File: src/rtl/clk_ctrl_pkg.sv
// Shared definitions for the step/run clock-control front end.
//   ctrl_state_t         : controller FSM state encoding
//   DEF_DEBOUNCE_CYCLES  : default debounce length (board top overrides it)
//   DEF_CNT_W            : default step counter width
//   debounce_cnt_w()     : width needed for a debounce counter of given length
package clk_ctrl_pkg;

  typedef enum logic [1:0] {
    IDLE   = 2'd0,
    STEP   = 2'd1,
    RUN    = 2'd2,
    HALTED = 2'd3
  } ctrl_state_t;

  localparam int DEF_DEBOUNCE_CYCLES = 16;
  localparam int DEF_CNT_W           = 16;

  // The debounce counter only ever holds 0 .. cycles-1.
  function automatic int debounce_cnt_w(input int cycles);
    return (cycles <= 2) ? 1 : $clog2(cycles);
  endfunction

endpackage

File: src/rtl/btn_debounce.sv
// Button conditioning: 2-flop synchronizer, debounce counter and registered
// rising-edge detect.
//   clk     : system clock
//   rst     : asynchronous active-high reset
//   btn_raw : raw, bouncy, asynchronous button input
//   level   : debounced button level
//   press   : one-cycle pulse when the debounced level rises
module btn_debounce
  import clk_ctrl_pkg::*;
#(
  parameter int DEBOUNCE_CYCLES = DEF_DEBOUNCE_CYCLES  // must be >= 2
) (
  input  logic clk,
  input  logic rst,
  input  logic btn_raw,
  output logic level,
  output logic press
);

  localparam int             CW       = debounce_cnt_w(DEBOUNCE_CYCLES);
  localparam logic [CW-1:0]  CNT_LAST = CW'(DEBOUNCE_CYCLES - 1);

  logic          sync1_reg;
  logic          sync2_reg;
  logic          stable_reg;
  logic          stable_d_reg;
  logic          press_reg;
  logic [CW-1:0] cnt_reg;

  always_ff @(posedge clk or posedge rst) begin
    if (rst) begin
      sync1_reg    <= 1'b0;
      sync2_reg    <= 1'b0;
      stable_reg   <= 1'b0;
      stable_d_reg <= 1'b0;
      press_reg    <= 1'b0;
      cnt_reg      <= '0;
    end else begin
      sync1_reg <= btn_raw;
      sync2_reg <= sync1_reg;
      // Any cycle of agreement restarts the count, so only an unbroken run
      // of DEBOUNCE_CYCLES disagreeing samples moves the stable level.
      if (sync2_reg == stable_reg) begin
        cnt_reg <= '0;
      end else if (cnt_reg == CNT_LAST) begin
        stable_reg <= sync2_reg;
        cnt_reg    <= '0;
      end else begin
        cnt_reg <= cnt_reg + CW'(1);
      end
      stable_d_reg <= stable_reg;
      press_reg    <= stable_reg & ~stable_d_reg;
    end
  end

  assign level = stable_reg;
  assign press = press_reg;

endmodule

File: src/rtl/step_run_controller.sv
// Clock-control front end: turns STEP and RUN/STOP buttons plus a CPU halt
// request into a registered one-instruction-per-cycle advance enable.
//   clk      : system clock
//   rst      : asynchronous active-high reset
//   btn_step : raw STEP button
//   btn_run  : raw RUN/STOP toggle button
//   halt_in  : synchronous CPU halt request (honored in STEP/RUN only)
//   cpu_en   : registered advance enable (high in STEP and RUN)
//   running  : high while in RUN
//   halted   : high while in HALTED
//   step_cnt : saturating count of cycles with cpu_en high
module step_run_controller
  import clk_ctrl_pkg::*;
#(
  parameter int DEBOUNCE_CYCLES = DEF_DEBOUNCE_CYCLES,  // must be >= 2
  parameter int CNT_W           = DEF_CNT_W
) (
  input  logic             clk,
  input  logic             rst,
  input  logic             btn_step,
  input  logic             btn_run,
  input  logic             halt_in,
  output logic             cpu_en,
  output logic             running,
  output logic             halted,
  output logic [CNT_W-1:0] step_cnt
);

  // Bit 0 is STEP, bit 1 is RUN.
  logic [1:0] btn_raw_vec;
  logic [1:0] press_vec;
  logic [1:0] level_unused;

  assign btn_raw_vec = {btn_run, btn_step};

  genvar gi;
  generate
    for (gi = 0; gi < 2; gi++) begin : g_btn
      btn_debounce #(
        .DEBOUNCE_CYCLES(DEBOUNCE_CYCLES)
      ) u_debounce (
        .clk     (clk),
        .rst     (rst),
        .btn_raw (btn_raw_vec[gi]),
        .level   (level_unused[gi]),
        .press   (press_vec[gi])
      );
    end
  endgenerate

  logic step_press;
  logic run_press;

  assign step_press = press_vec[0];
  assign run_press  = press_vec[1];

  ctrl_state_t      state_reg;
  ctrl_state_t      state_next;
  logic             cpu_en_reg;
  logic             running_reg;
  logic             halted_reg;
  logic [CNT_W-1:0] step_cnt_reg;

  always_comb begin
    state_next = state_reg;
    case (state_reg)
      IDLE: begin
        if (run_press) begin
          state_next = RUN;
        end else if (step_press) begin
          state_next = STEP;
        end
      end
      STEP: begin
        state_next = halt_in ? HALTED : IDLE;
      end
      RUN: begin
        // Halt wins over a simultaneous stop press; step presses are ignored.
        if (halt_in) begin
          state_next = HALTED;
        end else if (run_press) begin
          state_next = IDLE;
        end
      end
      HALTED: begin
        if (run_press) begin
          state_next = IDLE;
        end
      end
      default: state_next = IDLE;
    endcase
  end

  // Outputs are registered from the next state so they line up with the
  // state register and carry no combinational path from the inputs.
  always_ff @(posedge clk or posedge rst) begin
    if (rst) begin
      state_reg    <= IDLE;
      cpu_en_reg   <= 1'b0;
      running_reg  <= 1'b0;
      halted_reg   <= 1'b0;
      step_cnt_reg <= '0;
    end else begin
      state_reg   <= state_next;
      cpu_en_reg  <= (state_next == STEP) || (state_next == RUN);
      running_reg <= (state_next == RUN);
      halted_reg  <= (state_next == HALTED);
      if (cpu_en_reg && (step_cnt_reg != '1)) begin
        step_cnt_reg <= step_cnt_reg + CNT_W'(1);
      end
    end
  end

  assign cpu_en   = cpu_en_reg;
  assign running  = running_reg;
  assign halted   = halted_reg;
  assign step_cnt = step_cnt_reg;

endmodule
File: config.mk
export PLATFORM = ihp-sg13g2
export DESIGN_NAME = step_run_controller
export DESIGN_NICKNAME = d
export VERILOG_FILES = /design/src/rtl/clk_ctrl_pkg.sv /design/src/rtl/btn_debounce.sv /design/src/rtl/step_run_controller.sv
export SDC_FILE = /design/constraint.sdc
export NUM_CORES = 1
export LEC_CHECK = 0
export BUFFER_PORTS_ARGS = -buffer_cell sg13g2_buf_2
export CAP_MARGIN = 0
export CORE_ASPECT_RATIO = 1.75
export CORE_MARGIN = 20
export CORE_UTILIZATION = 40
export DETAILED_ROUTE_END_ITERATION = 8
export REMOVE_ABC_BUFFERS = 1
export SLEW_MARGIN = 20
export SYNTH_ARGS = -nofsm -noshare
export SYNTH_HDL_FRONTEND = slang
export SYNTH_HIERARCHICAL = 1
export SYNTH_SLANG_ARGS = --single-unit
File: constraint.sdc
create_clock -name clk -period 2.1 [get_ports clk]
set_input_delay 0.315 -clock clk [delete_from_list [all_inputs] [get_ports clk]]
set_output_delay 0.315 -clock clk [all_outputs]
set_load 0.05 [all_outputs]
==> run metrics, run 1 <==
Critical Path Sink Type=register; critical path peak fanout=6; CTS H-tree depth=3; min cycle time layout=between 1000 and 1500 ps; via count of the first global-routing pass=1118; Max Freq=around 0.79 GHz; WP buf/inv=0; cell taking the most area after synthesis=dfrbpq_1; post-synthesis mux area share=3.11%; Gate Count Post-Synth=146; Max-slew headroom=88.0%; status=finished clean; post-CTS setup buffer count=0; Cell Pwr Density=~460 mW/mm²; Core Box Area=slightly above 0.007 mm²; CP Depth=4; post-CTS sizing=0; # DRC=0; worst hold slack=between 150 and 200 ps; DRT iter0 DRCs=99; initial antenna violation count=0; initial core utilization=a little over two fifths; Clock Skew=4.62 ps; Slew @ Worst Pin=300 ps; MaxCap Viol Count=0; Syn. warnings=5; DR pass1 iterations=4; Slowest-stage cell, CP=nor4_2; CP Class=register to register; first-pass GRT wire length=approximately 7200 µm; GRT overflow=0; TritonCTS clock tree=done; Final Wtd Congestion=between 0.4 and 0.5; R2R setup slack=about 840 ps; CP Launch Point=step_cnt[5]; main combinational cell family by area after synthesis=simple AND/OR/NAND/NOR gates; Max Slew Vio Count=0; reg2reg end=step_cnt[14]; FF-to-FF path depth=4; xor/xnor share of the synthesized area=a little under 6%; Die Span Y=~150 µm; Worst-path clk slew=~40 ps; CP endpoint=step_cnt[14]; Synth top area share=64.2%; CTS Hold Bufs=0; TritonCTS Buffers=9; max-fanout violation count=0; max reg flops=16; io pins=24; maximum vdd drop=2.92 mV; share of cells above drive strength 1=19.1%; sequential-to-total area share from yosys stat=64.2%; port bufs=23; detailed placement HPWL=~3500 µm; Routed Antenna Nets=0; via count=about 1200; Tightest Hold Check Type=input port to register; Routed WL=roughly 4600 µm; row count=29; Finish-stage setup viols=0; delay of the slowest critical-path stage=about 320 ps; synth-to-layout area growth=12.6%; RSZ-0062 raised after global routing=false; launching point of the worst reg2reg path=step_cnt[5]; clk sink count=39; WP data required=about 2200 ps; P_leak=248 nW; Layout Utilization=a little under half; n_taps=0; Final nets=~190; wire per inst=around 25 µm; die area=about 0.016 mm²; delay-heaviest family, CP=simple AND/OR/NAND/NOR gates; Cell Area, Synth=between 0.002 and 0.003 mm²; CTS Root Cell=buf_4; number of synthesized register bits=39; post-synth cell types=21; simple-gate area share of the yosys netlist=approximately a fifth; Max clock buf depth=2; Worst Path Arrival=between 1000 and 1500 ps; synthesized area per cell=about 20 µm²; Setup crit start kind=register; Total GRT Usage=under 10%; Clk Latency, worst-skew pair=roughly 220 ps; CP Cell Sequence=nand4_1 > nor4_2 > and3_1 > mux2_1; Diodes inserted=0; total negative setup slack=0 ps; final hold violations=0; Compound-Gate Fraction of Synth Area=between 5 and 6%; Vias/cell=6.41; Final period util=about three fifths; largest net degree at the start of global routing=9; top post-synthesis cells by area=dfrbpq_1 (64%), nor2_1 (3.7%), a21oi_1 (3.4%); chip width=105 µm
cell type report:
cell class	instances	area, µm²
clock buffers	9	131
clock inverters	1	5.44
fillers	422	3750
inverters	11	59.9
multi-input cells	96	1010
flip-flops and latches	39	1910
repair buffers	27	238
power by group:
group / switching (mW) / total (mW) / internal, mW
clock network: 0.158 / 0.317 / 0.158
logic: 0.0853 / 0.120 / 0.0349
registers: 0.0325 / 1.09 / 1.06
total: 0.276 / 1.53 / 1.25
through the flow:
stage | std cells | worst slack, ps | power, mW | cell area [µm²]
floorplan | 146 | 805 | 1.18 | 2980
global placement | 173 | 896 | 1.22 | 3210
detailed placement | 173 | 850 | 1.22 | 3210
CTS | 183 | 842 | 1.54 | 3350
global route | 183 | 753 | 1.58 | 3350
finish | 183 | 840 | 1.53 | 3350
Yosys cell counts, drive strengths merged:
library cell / number
dfrbpq: 39
nor2: 15
a21oi: 11
inv: 11
nand2: 8
nand4: 8
o21ai: 7
nand3: 6
xnor2: 6
xor2: 6
and2: 5
mux2: 5
nand2b: 4
nor2b: 4
and4: 3
nor3: 3
nor4: 3
a22oi: 1
and3: 1
layer usage:
| layer | vias up | track usage [%] | wire [µm] |
|---|---|---|---|
| Metal5 | - | 0 | 0 |
| Metal3 | 29 | 5.66 | 1860 |
| Metal2 | 538 | 12.7 | 2540 |
| Metal1 | 606 | - | - |
| Metal4 | 0 | 0.150 | 203 |
layout by cell type (no fill, tap or decap), types with 2 or more instances in the layout:
cell type	netlist	final
buf_1	0	4
xor2_1	6	6
and4_1	3	3
nand2_1	8	8
nand2b_1	4	4
nor2b_1	4	4
dfrbpq_1	39	39
nor2_1	15	15
buf_4	0	9
nor4_2	2	2
a21oi_1	11	11
o21ai_1	7	7
mux2_1	4	4
buf_2	0	23
inv_1	11	12
nand4_1	8	8
xnor2_1	6	6
and2_1	5	5
nor3_1	3	3
nand3_1	6	6
worst min-delay path by stage:
stage | start | to | slack (ps) | cells past startpoint
finish | btn_run | g_btn[1].u_debounce/sync1_reg | 180 | 1
global route | btn_step | g_btn[0].u_debounce/sync1_reg | 150 | 1
CTS | btn_run | g_btn[1].u_debounce/sync1_reg | 170 | 1
detailed placement | g_btn[0].u_debounce/sync1_reg | g_btn[0].u_debounce/sync2_reg | 180 | 0
global placement | g_btn[1].u_debounce/sync1_reg | g_btn[1].u_debounce/sync2_reg | 190 | 0
floorplan | g_btn[0].u_debounce/sync1_reg | g_btn[0].u_debounce/sync2_reg | 180 | 0
kinds of logic after synthesis:
logic type / Yosys count
flip-flops: 39
XOR/XNOR: 12
AND/OR/NAND/NOR: 60
multiplexers: 5
AO/OA/AOI/OAI: 19
buffers and inverters: 11
Note: power is estimated with default switching activity, not from simulation.
==> inputs of run 2 (changes only) <==
==> constraint.sdc (replaced) <==
create_clock -name clk -period 1.1 [get_ports clk]
set_input_delay 0.165 -clock clk [delete_from_list [all_inputs] [get_ports clk]]
set_output_delay 0.165 -clock clk [all_outputs]
set_load 0.05 [all_outputs]
==> run metrics, run 2 (synthesized netlist as in run 1, its figures left out) <==
DP Area=0.00333 mm² (was 0.00321 mm²); Setup crit start kind=register (unchanged); die area=0.0162 mm² (unchanged); topmost layer with routed signal wires=Metal4 (unchanged); Worst-path clk slew=40 ps (about the same); Vias/cell=5.98 (was 6.41); total negative setup slack=0 ps (unchanged); TritonCTS clock tree=done (unchanged); chip width=105 µm (unchanged); Total GRT Usage=4.51% (was 4.40%); Slew @ Worst Pin=235 ps (was 300 ps); clk sink count=39 (unchanged); Routed WL=4830 µm (was 4600 µm); Max-slew headroom=90.6% (was 88.0%); most frequent cells in the layout=dfrbpq_1 (39), buf_2 (25), buf_1 (22) (was dfrbpq_1 (39), buf_2 (23), nor2_1 (15)); worst slack at placement=22.2 ps (was 850 ps); Metal2 Routed Length=2940 µm (was 2540 µm); RSZ-0062 raised after global routing=true (was false); Max clock buf depth=2 (unchanged); share of cells above drive strength 1=18.1% (was 19.1%); Filler cells=422 (unchanged); Die Span Y=154 µm (unchanged); DRT iter0 DRCs=51 (was 99); DR pass1 iterations=4 (unchanged); CTS Root Cell=buf_4 (unchanged); max-fanout violation count=0 (unchanged); maximum vdd drop=5.13 mV (was 2.92 mV); P_leak=238 nW (was 248 nW); Clock Skew=3.55 ps (was 4.62 ps); Tightest Hold Check Type=input port to register (unchanged); Cell Pwr Density=834 mW/mm² (was 456 mW/mm²); Finish-stage setup viols=0 (unchanged); TritonCTS Buffers=9 (unchanged); Final nets=210 (was 189); wire per inst=23.7 µm (was 25.1 µm); final instance area=0.00351 mm² (was 0.00335 mm²); Seq. cell area=0.00191 mm² (unchanged); Metal3 WL post-DR=1830 µm (was 1860 µm); Final Wtd Congestion=0.478 (about the same); MaxCap Viol Count=0 (unchanged); commonest non-fill, non-tap cell in the layout=dfrbpq_1 (unchanged); critical path peak fanout=5 (was 6); CTS H-tree depth=3 (unchanged); via count=1220 (was 1173); via count of the first global-routing pass=1200 (was 1118); detailed placement HPWL=3850 µm (was 3490 µm); Pwr Total=2.93 mW (was 1.53 mW); row count=29 (unchanged); port bufs=23 (unchanged); status=finished clean (unchanged); initial core utilization=41.9% (unchanged); Critical Path Sink Type=register (unchanged); first-pass GRT wire length=7660 µm (was 7240 µm); Max Freq=0.977 GHz (was 0.794 GHz); Metal4 routed WL=68 µm (was 203 µm); Diodes inserted=0 (unchanged); fin worst setup slack=76.5 ps (was 840 ps); CP Class=register to register (unchanged); min cycle time layout=1020 ps (was 1260 ps); WP data required=1190 ps (was 2210 ps); max reg flops=16 (unchanged); io pins=24 (unchanged); GRT overflow=0 (unchanged); Clk Latency, worst-skew pair=220 ps (about the same); Routed Antenna Nets=0 (unchanged); Max Slew Vio Count=0 (unchanged); largest net degree at the start of global routing=9 (unchanged); Layout Utilization=49.5% (was 47.2%); final hold violations=0 (unchanged); Worst Path Arrival=1120 ps (was 1370 ps); # DRC=0 (unchanged); Core Box Area=0.00710 mm² (unchanged); synth-to-layout area growth=18.1% (was 12.6%); initial antenna violation count=0 (unchanged); area of the multi-input gates=0.00101 mm² (unchanged); Final period util=93.0% (was 60.0%); n_taps=0 (unchanged)
[run 2: final timing paths]
path / startpoint / cells after the start / end / slack, ps
max: step_cnt[7] / 6 / step_cnt[2] / 80
min: btn_step / 1 / g_btn[0].u_debounce/sync1_reg / 30
max reg2reg: step_cnt[7] / 6 / step_cnt[2] / 80
min reg2reg: g_btn[1].u_debounce/sync1_reg / 0 / g_btn[1].u_debounce/sync2_reg / 200
max in group asynchronous: rst / 3 / step_cnt[7] / 550
min in group asynchronous: rst / 2 / g_btn[1].u_debounce/sync1_reg / 160
[run 2: critical path, stage by stage (launching register included)]
cell and delay (ps):
dfrbpq_1 180, nand4_1 170, buf_1 120, nor4_2 110
buf_2 130, nand2b_1 100, a21oi_1 80
[run 2: layout make-up]
| class | count | share of cell area (%) |
|---|---|---|
| clock inverter | 1 | 0.155 |
| sequential | 39 | 54.4 |
| multi-input combinational | 96 | 28.6 |
| timing repair buffer | 48 | 11.5 |
| clock buffer | 9 | 3.72 |
| inverter | 11 | 1.70 |
[run 2: through the flow]
stage                     std cells  hold slack [ps]
after global placement          189              187
after global routing            204             3.77
after detailed placement        189              188
after floorplan                 146              184
after CTS                       199             17.6
final                           204             30.5
[run 2: repair_timing]
action                                  4_1_cts  5_1_grt
setup buffers                                 0        4
gates resized for setup                       0        1
hold buffers                                  0        1
endpoints found under the hold margin         0        1
endpoints found under the setup margin        0       13
[run 2: where the power goes]
part	total [mW]	internal [mW]	switching, mW
clock	0.594	0.302	0.292
sequential	2.07	2.02	0.0519
combinational	0.264	0.0787	0.185
[run 2: per-layer routing]
metal   vias up  global-route usage, %
Metal1      655                      -
Metal2      549                   13.4
Metal3       16                   5.64
Metal4        0                      0
Metal5        -                      0
==> inputs of run 3 (changes only) <==
--- a/config.mk
+++ b/config.mk
@@ -5,6 +5,7 @@
 export SDC_FILE = /design/constraint.sdc
 export NUM_CORES = 1
 export LEC_CHECK = 0
+export ABC_AREA = 1
 export BUFFER_PORTS_ARGS = -buffer_cell sg13g2_buf_2
 export CAP_MARGIN = 0
 export CORE_ASPECT_RATIO = 1.75
==> run metrics, run 3 <==
Syn. warnings=5 (unchanged); WP buf/inv=2 (unchanged); share of cells above drive strength 1=35.5% (was 18.1%); number of synthesized register bits=39 (unchanged); io pins=24 (unchanged); critical path peak fanout=8 (was 5); Finish-stage setup viols=16 (was 0); min cycle time layout=1450 ps (was 1020 ps); DRT iter0 DRCs=83 (was 51); Clock power frac=17.6% (was 20.3%); clk sink count=39 (unchanged); initial core utilization=41.3% (was 41.9%); Max Slew Vio Count=0 (unchanged); commonest non-fill, non-tap cell in the layout=dfrbpq_1 (unchanged); largest net degree at the start of global routing=9 (unchanged); via count=1332 (was 1220); ys flop type=dfrbpq_1 (unchanged); detailed placement HPWL=3990 µm (was 3850 µm); Max clock buf depth=2 (unchanged); Total GRT Usage=4.82% (was 4.51%); status=finished with violations (was finished clean); synth cell count leaders=dfrbpq_1 (39), nand2_2 (28), nand2_1 (20), nand3_1 (20), inv_1 (15) (was dfrbpq_1 (39), nor2_1 (15), a21oi_1 (11), inv_1 (11)); delay-heaviest family, CP=simple AND/OR/NAND/NOR gates (unchanged); count leader, synth=dfrbpq_1 (unchanged); Final nets=254 (was 210); cell seen most often among critical-path stages=nand2_2; CTS H-tree depth=3 (unchanged); Slowest-stage cell, CP=dfrbpq_2 (was dfrbpq_1); GRT overflow=0 (unchanged); delay of the slowest critical-path stage=190 ps (was 180 ps); Synth top area share=58.0% (was 64.2%); row count=31 (was 29); initial antenna violation count=0 (unchanged); P_int=2.65 mW (was 2.40 mW); NetSw=0.808 mW (was 0.529 mW); Pwr Total=3.46 mW (was 2.93 mW); min-delay src=btn_step (unchanged); DR pass1 iterations=5 (was 4); Core Box Area=0.00799 mm² (was 0.00710 mm²); final hold violations=0 (unchanged); RSZ-0062 raised after global routing=true (unchanged); launching point of the worst reg2reg path=step_cnt[1] (was step_cnt[7]); Reg power frac=62.3% (was 70.7%); post-synth cell types=23 (was 21); TritonCTS clock tree=done (unchanged); TritonCTS Buffers=9 (unchanged); CP Cell Sequence=nand2_2 > nor3_2 > nand4_1 > buf_2 > nor3_2 > nand3_1 > nor3_2 > nand3_1 > nand2_2 > buf_8 > nand2_2 > nand2_2 (was nand4_1 > buf_1 > nor4_2 > buf_2 > nand2b_1 > a21oi_1); top post-synthesis cells by area=dfrbpq_1 (58%), nand2_2 (9.2%), nand3_1 (5.5%) (was dfrbpq_1 (64%), nor2_1 (3.7%), a21oi_1 (3.4%)); max reg flops=16 (unchanged); most frequent cells in the layout=dfrbpq_1 (37), nand2_2 (32), buf_1 (29) (was dfrbpq_1 (39), buf_2 (25), buf_1 (22)); failing checks=setup timing; Final period util=132% (was 93.0%); worst hold slack=26.6 ps (was 30.5 ps); port bufs=23 (unchanged); Worst Path Arrival=1560 ps (was 1120 ps); Vias/cell=5.37 (was 5.98); wire per inst=21.6 µm (was 23.7 µm); Sw Share=23.4% (was 18.1%); Setup crit start kind=register (unchanged); # DRC=0 (unchanged); Max-slew headroom=88.6% (was 90.6%); synth-to-layout area growth=20.4% (was 18.1%); n_taps=0 (unchanged); Die Span Y=160 µm (was 154 µm); maximum vdd drop=5.25 mV (was 5.13 mV); Final Wtd Congestion=0.494 (was 0.478); die area=0.0174 mm² (was 0.0162 mm²); Diodes inserted=0 (unchanged); CTS Hold Bufs=0 (unchanged); WP data required=1210 ps (was 1190 ps); first-pass GRT wire length=8920 µm (was 7660 µm); total negative setup slack=-5400 ps (was 0 ps); Cell Area, Synth=0.00330 mm² (was 0.00298 mm²); MaxCap Viol Count=0 (unchanged); Clock Skew=5.13 ps (was 3.55 ps); Cell Pwr Density=872 mW/mm² (was 834 mW/mm²); Slew @ Worst Pin=286 ps (was 235 ps); CP Class=register to register (unchanged); synthesized area per cell=18.1 µm² (was 20.4 µm²); Routed Antenna Nets=0 (unchanged); chip width=109 µm (was 105 µm); Critical Path Sink Type=register (unchanged); via count of the first global-routing pass=1405 (was 1200); sequential-to-total area share from yosys stat=58.0% (was 64.2%); CTS Root Cell=buf_4 (unchanged); fin worst setup slack=-349 ps (was 76.5 ps); CP Launch Point=step_cnt[1] (was step_cnt[7]); max-fanout violation count=0 (unchanged); P_leak=266 nW (was 238 nW); Routed WL=5350 µm (was 4830 µm); Gate Count Post-Synth=182 (was 146); Max Freq=0.690 GHz (was 0.977 GHz); cell taking the most area after synthesis=dfrbpq_1 (unchanged); Tightest Hold Check Type=input port to register (unchanged); Comb power frac=20.1% (was 9.0%); Clk Latency, worst-skew pair=220 ps (about the same); Worst-path clk slew=40 ps (about the same)
==> run 3: cell count changes in the layout (fill, tap and decap cells not counted), sizes merged, moves of 6 or more <==
cell / before / now
nand3: 6 / 20
nor2b: 4 / 10
inv: 12 / 20
a21oi: 11 / 2
buf: 56 / 68
nand2: 8 / 48
nand4: 8 / 1
==> run 3: logic make-up after synthesis <==
group                     Yosys count  share of synthesized area (%)
and+or+nand+nor                   102                           29.9
DFF                                39                           58.0
buffers and inverters              22                           5.06
xor gates and xnor gates           11                           4.84
AOI/OAI and AO/OA                   8                           2.20
==> run 3: cell type report <==
type,count,area [µm²]
fillers,491,4020
flip-flops and latches,39,1910
multi-input cells,121,1240
repair buffers,59,552
clock buffers,9,131
inverters,19,122
clock inverters,1,5.44
==> run 3: power groups by stage <==
stage | Clock, mW | Combinational, mW | Sequential [mW]
final | 0.608 | 0.696 | 2.16
after global routing | 0.681 | 0.759 | 2.17
after CTS | 0.630 | 0.700 | 2.15
after floorplan | 0 | 0.219 | 2.38
after global placement | 0 | 0.677 | 2.17
after detailed placement | 0 | 0.676 | 2.18
==> run 3: what timing repair did <==
item                                    CTS  global route
gates resized for setup                   7             3
setup buffers                             5             2
cloned                                    0             0
endpoints found under the setup margin   16            16
==> run 3: per-layer routing <==
| layer | track usage (%) | up-vias | wire length [µm] |
|---|---|---|---|
| Metal1 | - | 743 | - |
| Metal2 | 14.5 | 571 | 3320 |
| Metal3 | 5.90 | 18 | 1920 |
| Metal4 | 0.111 | 0 | 106 |
| Metal5 | 0 | - | 0 |
==> run 3: path summary, 6_finish.rpt <==
check	end	slack (ps)	depth (start not counted)
setup / recovery	step_cnt[4]	-350	12
hold / removal	g_btn[0].u_debounce/sync1_reg	30	1
setup reg to reg	step_cnt[4]	-350	12
hold reg to reg	g_btn[0].u_debounce/sync2_reg	200	0
max in group asynchronous	halted	580	3
min in group asynchronous	g_btn[0].u_debounce/sync1_reg	160	2
==> run 3: metrics by stage <==
step | setup WS [ps] | utilization [%] | area [µm²] | instances
after global placement | -262 | 46.8 | 3740 | 231
after CTS | -297 | 49.3 | 3940 | 246
after global routing | -475 | 49.7 | 3970 | 248
after detailed placement | -330 | 46.8 | 3740 | 231
final | -349 | 49.7 | 3970 | 248
after floorplan | -983 | - | 3250 | 179
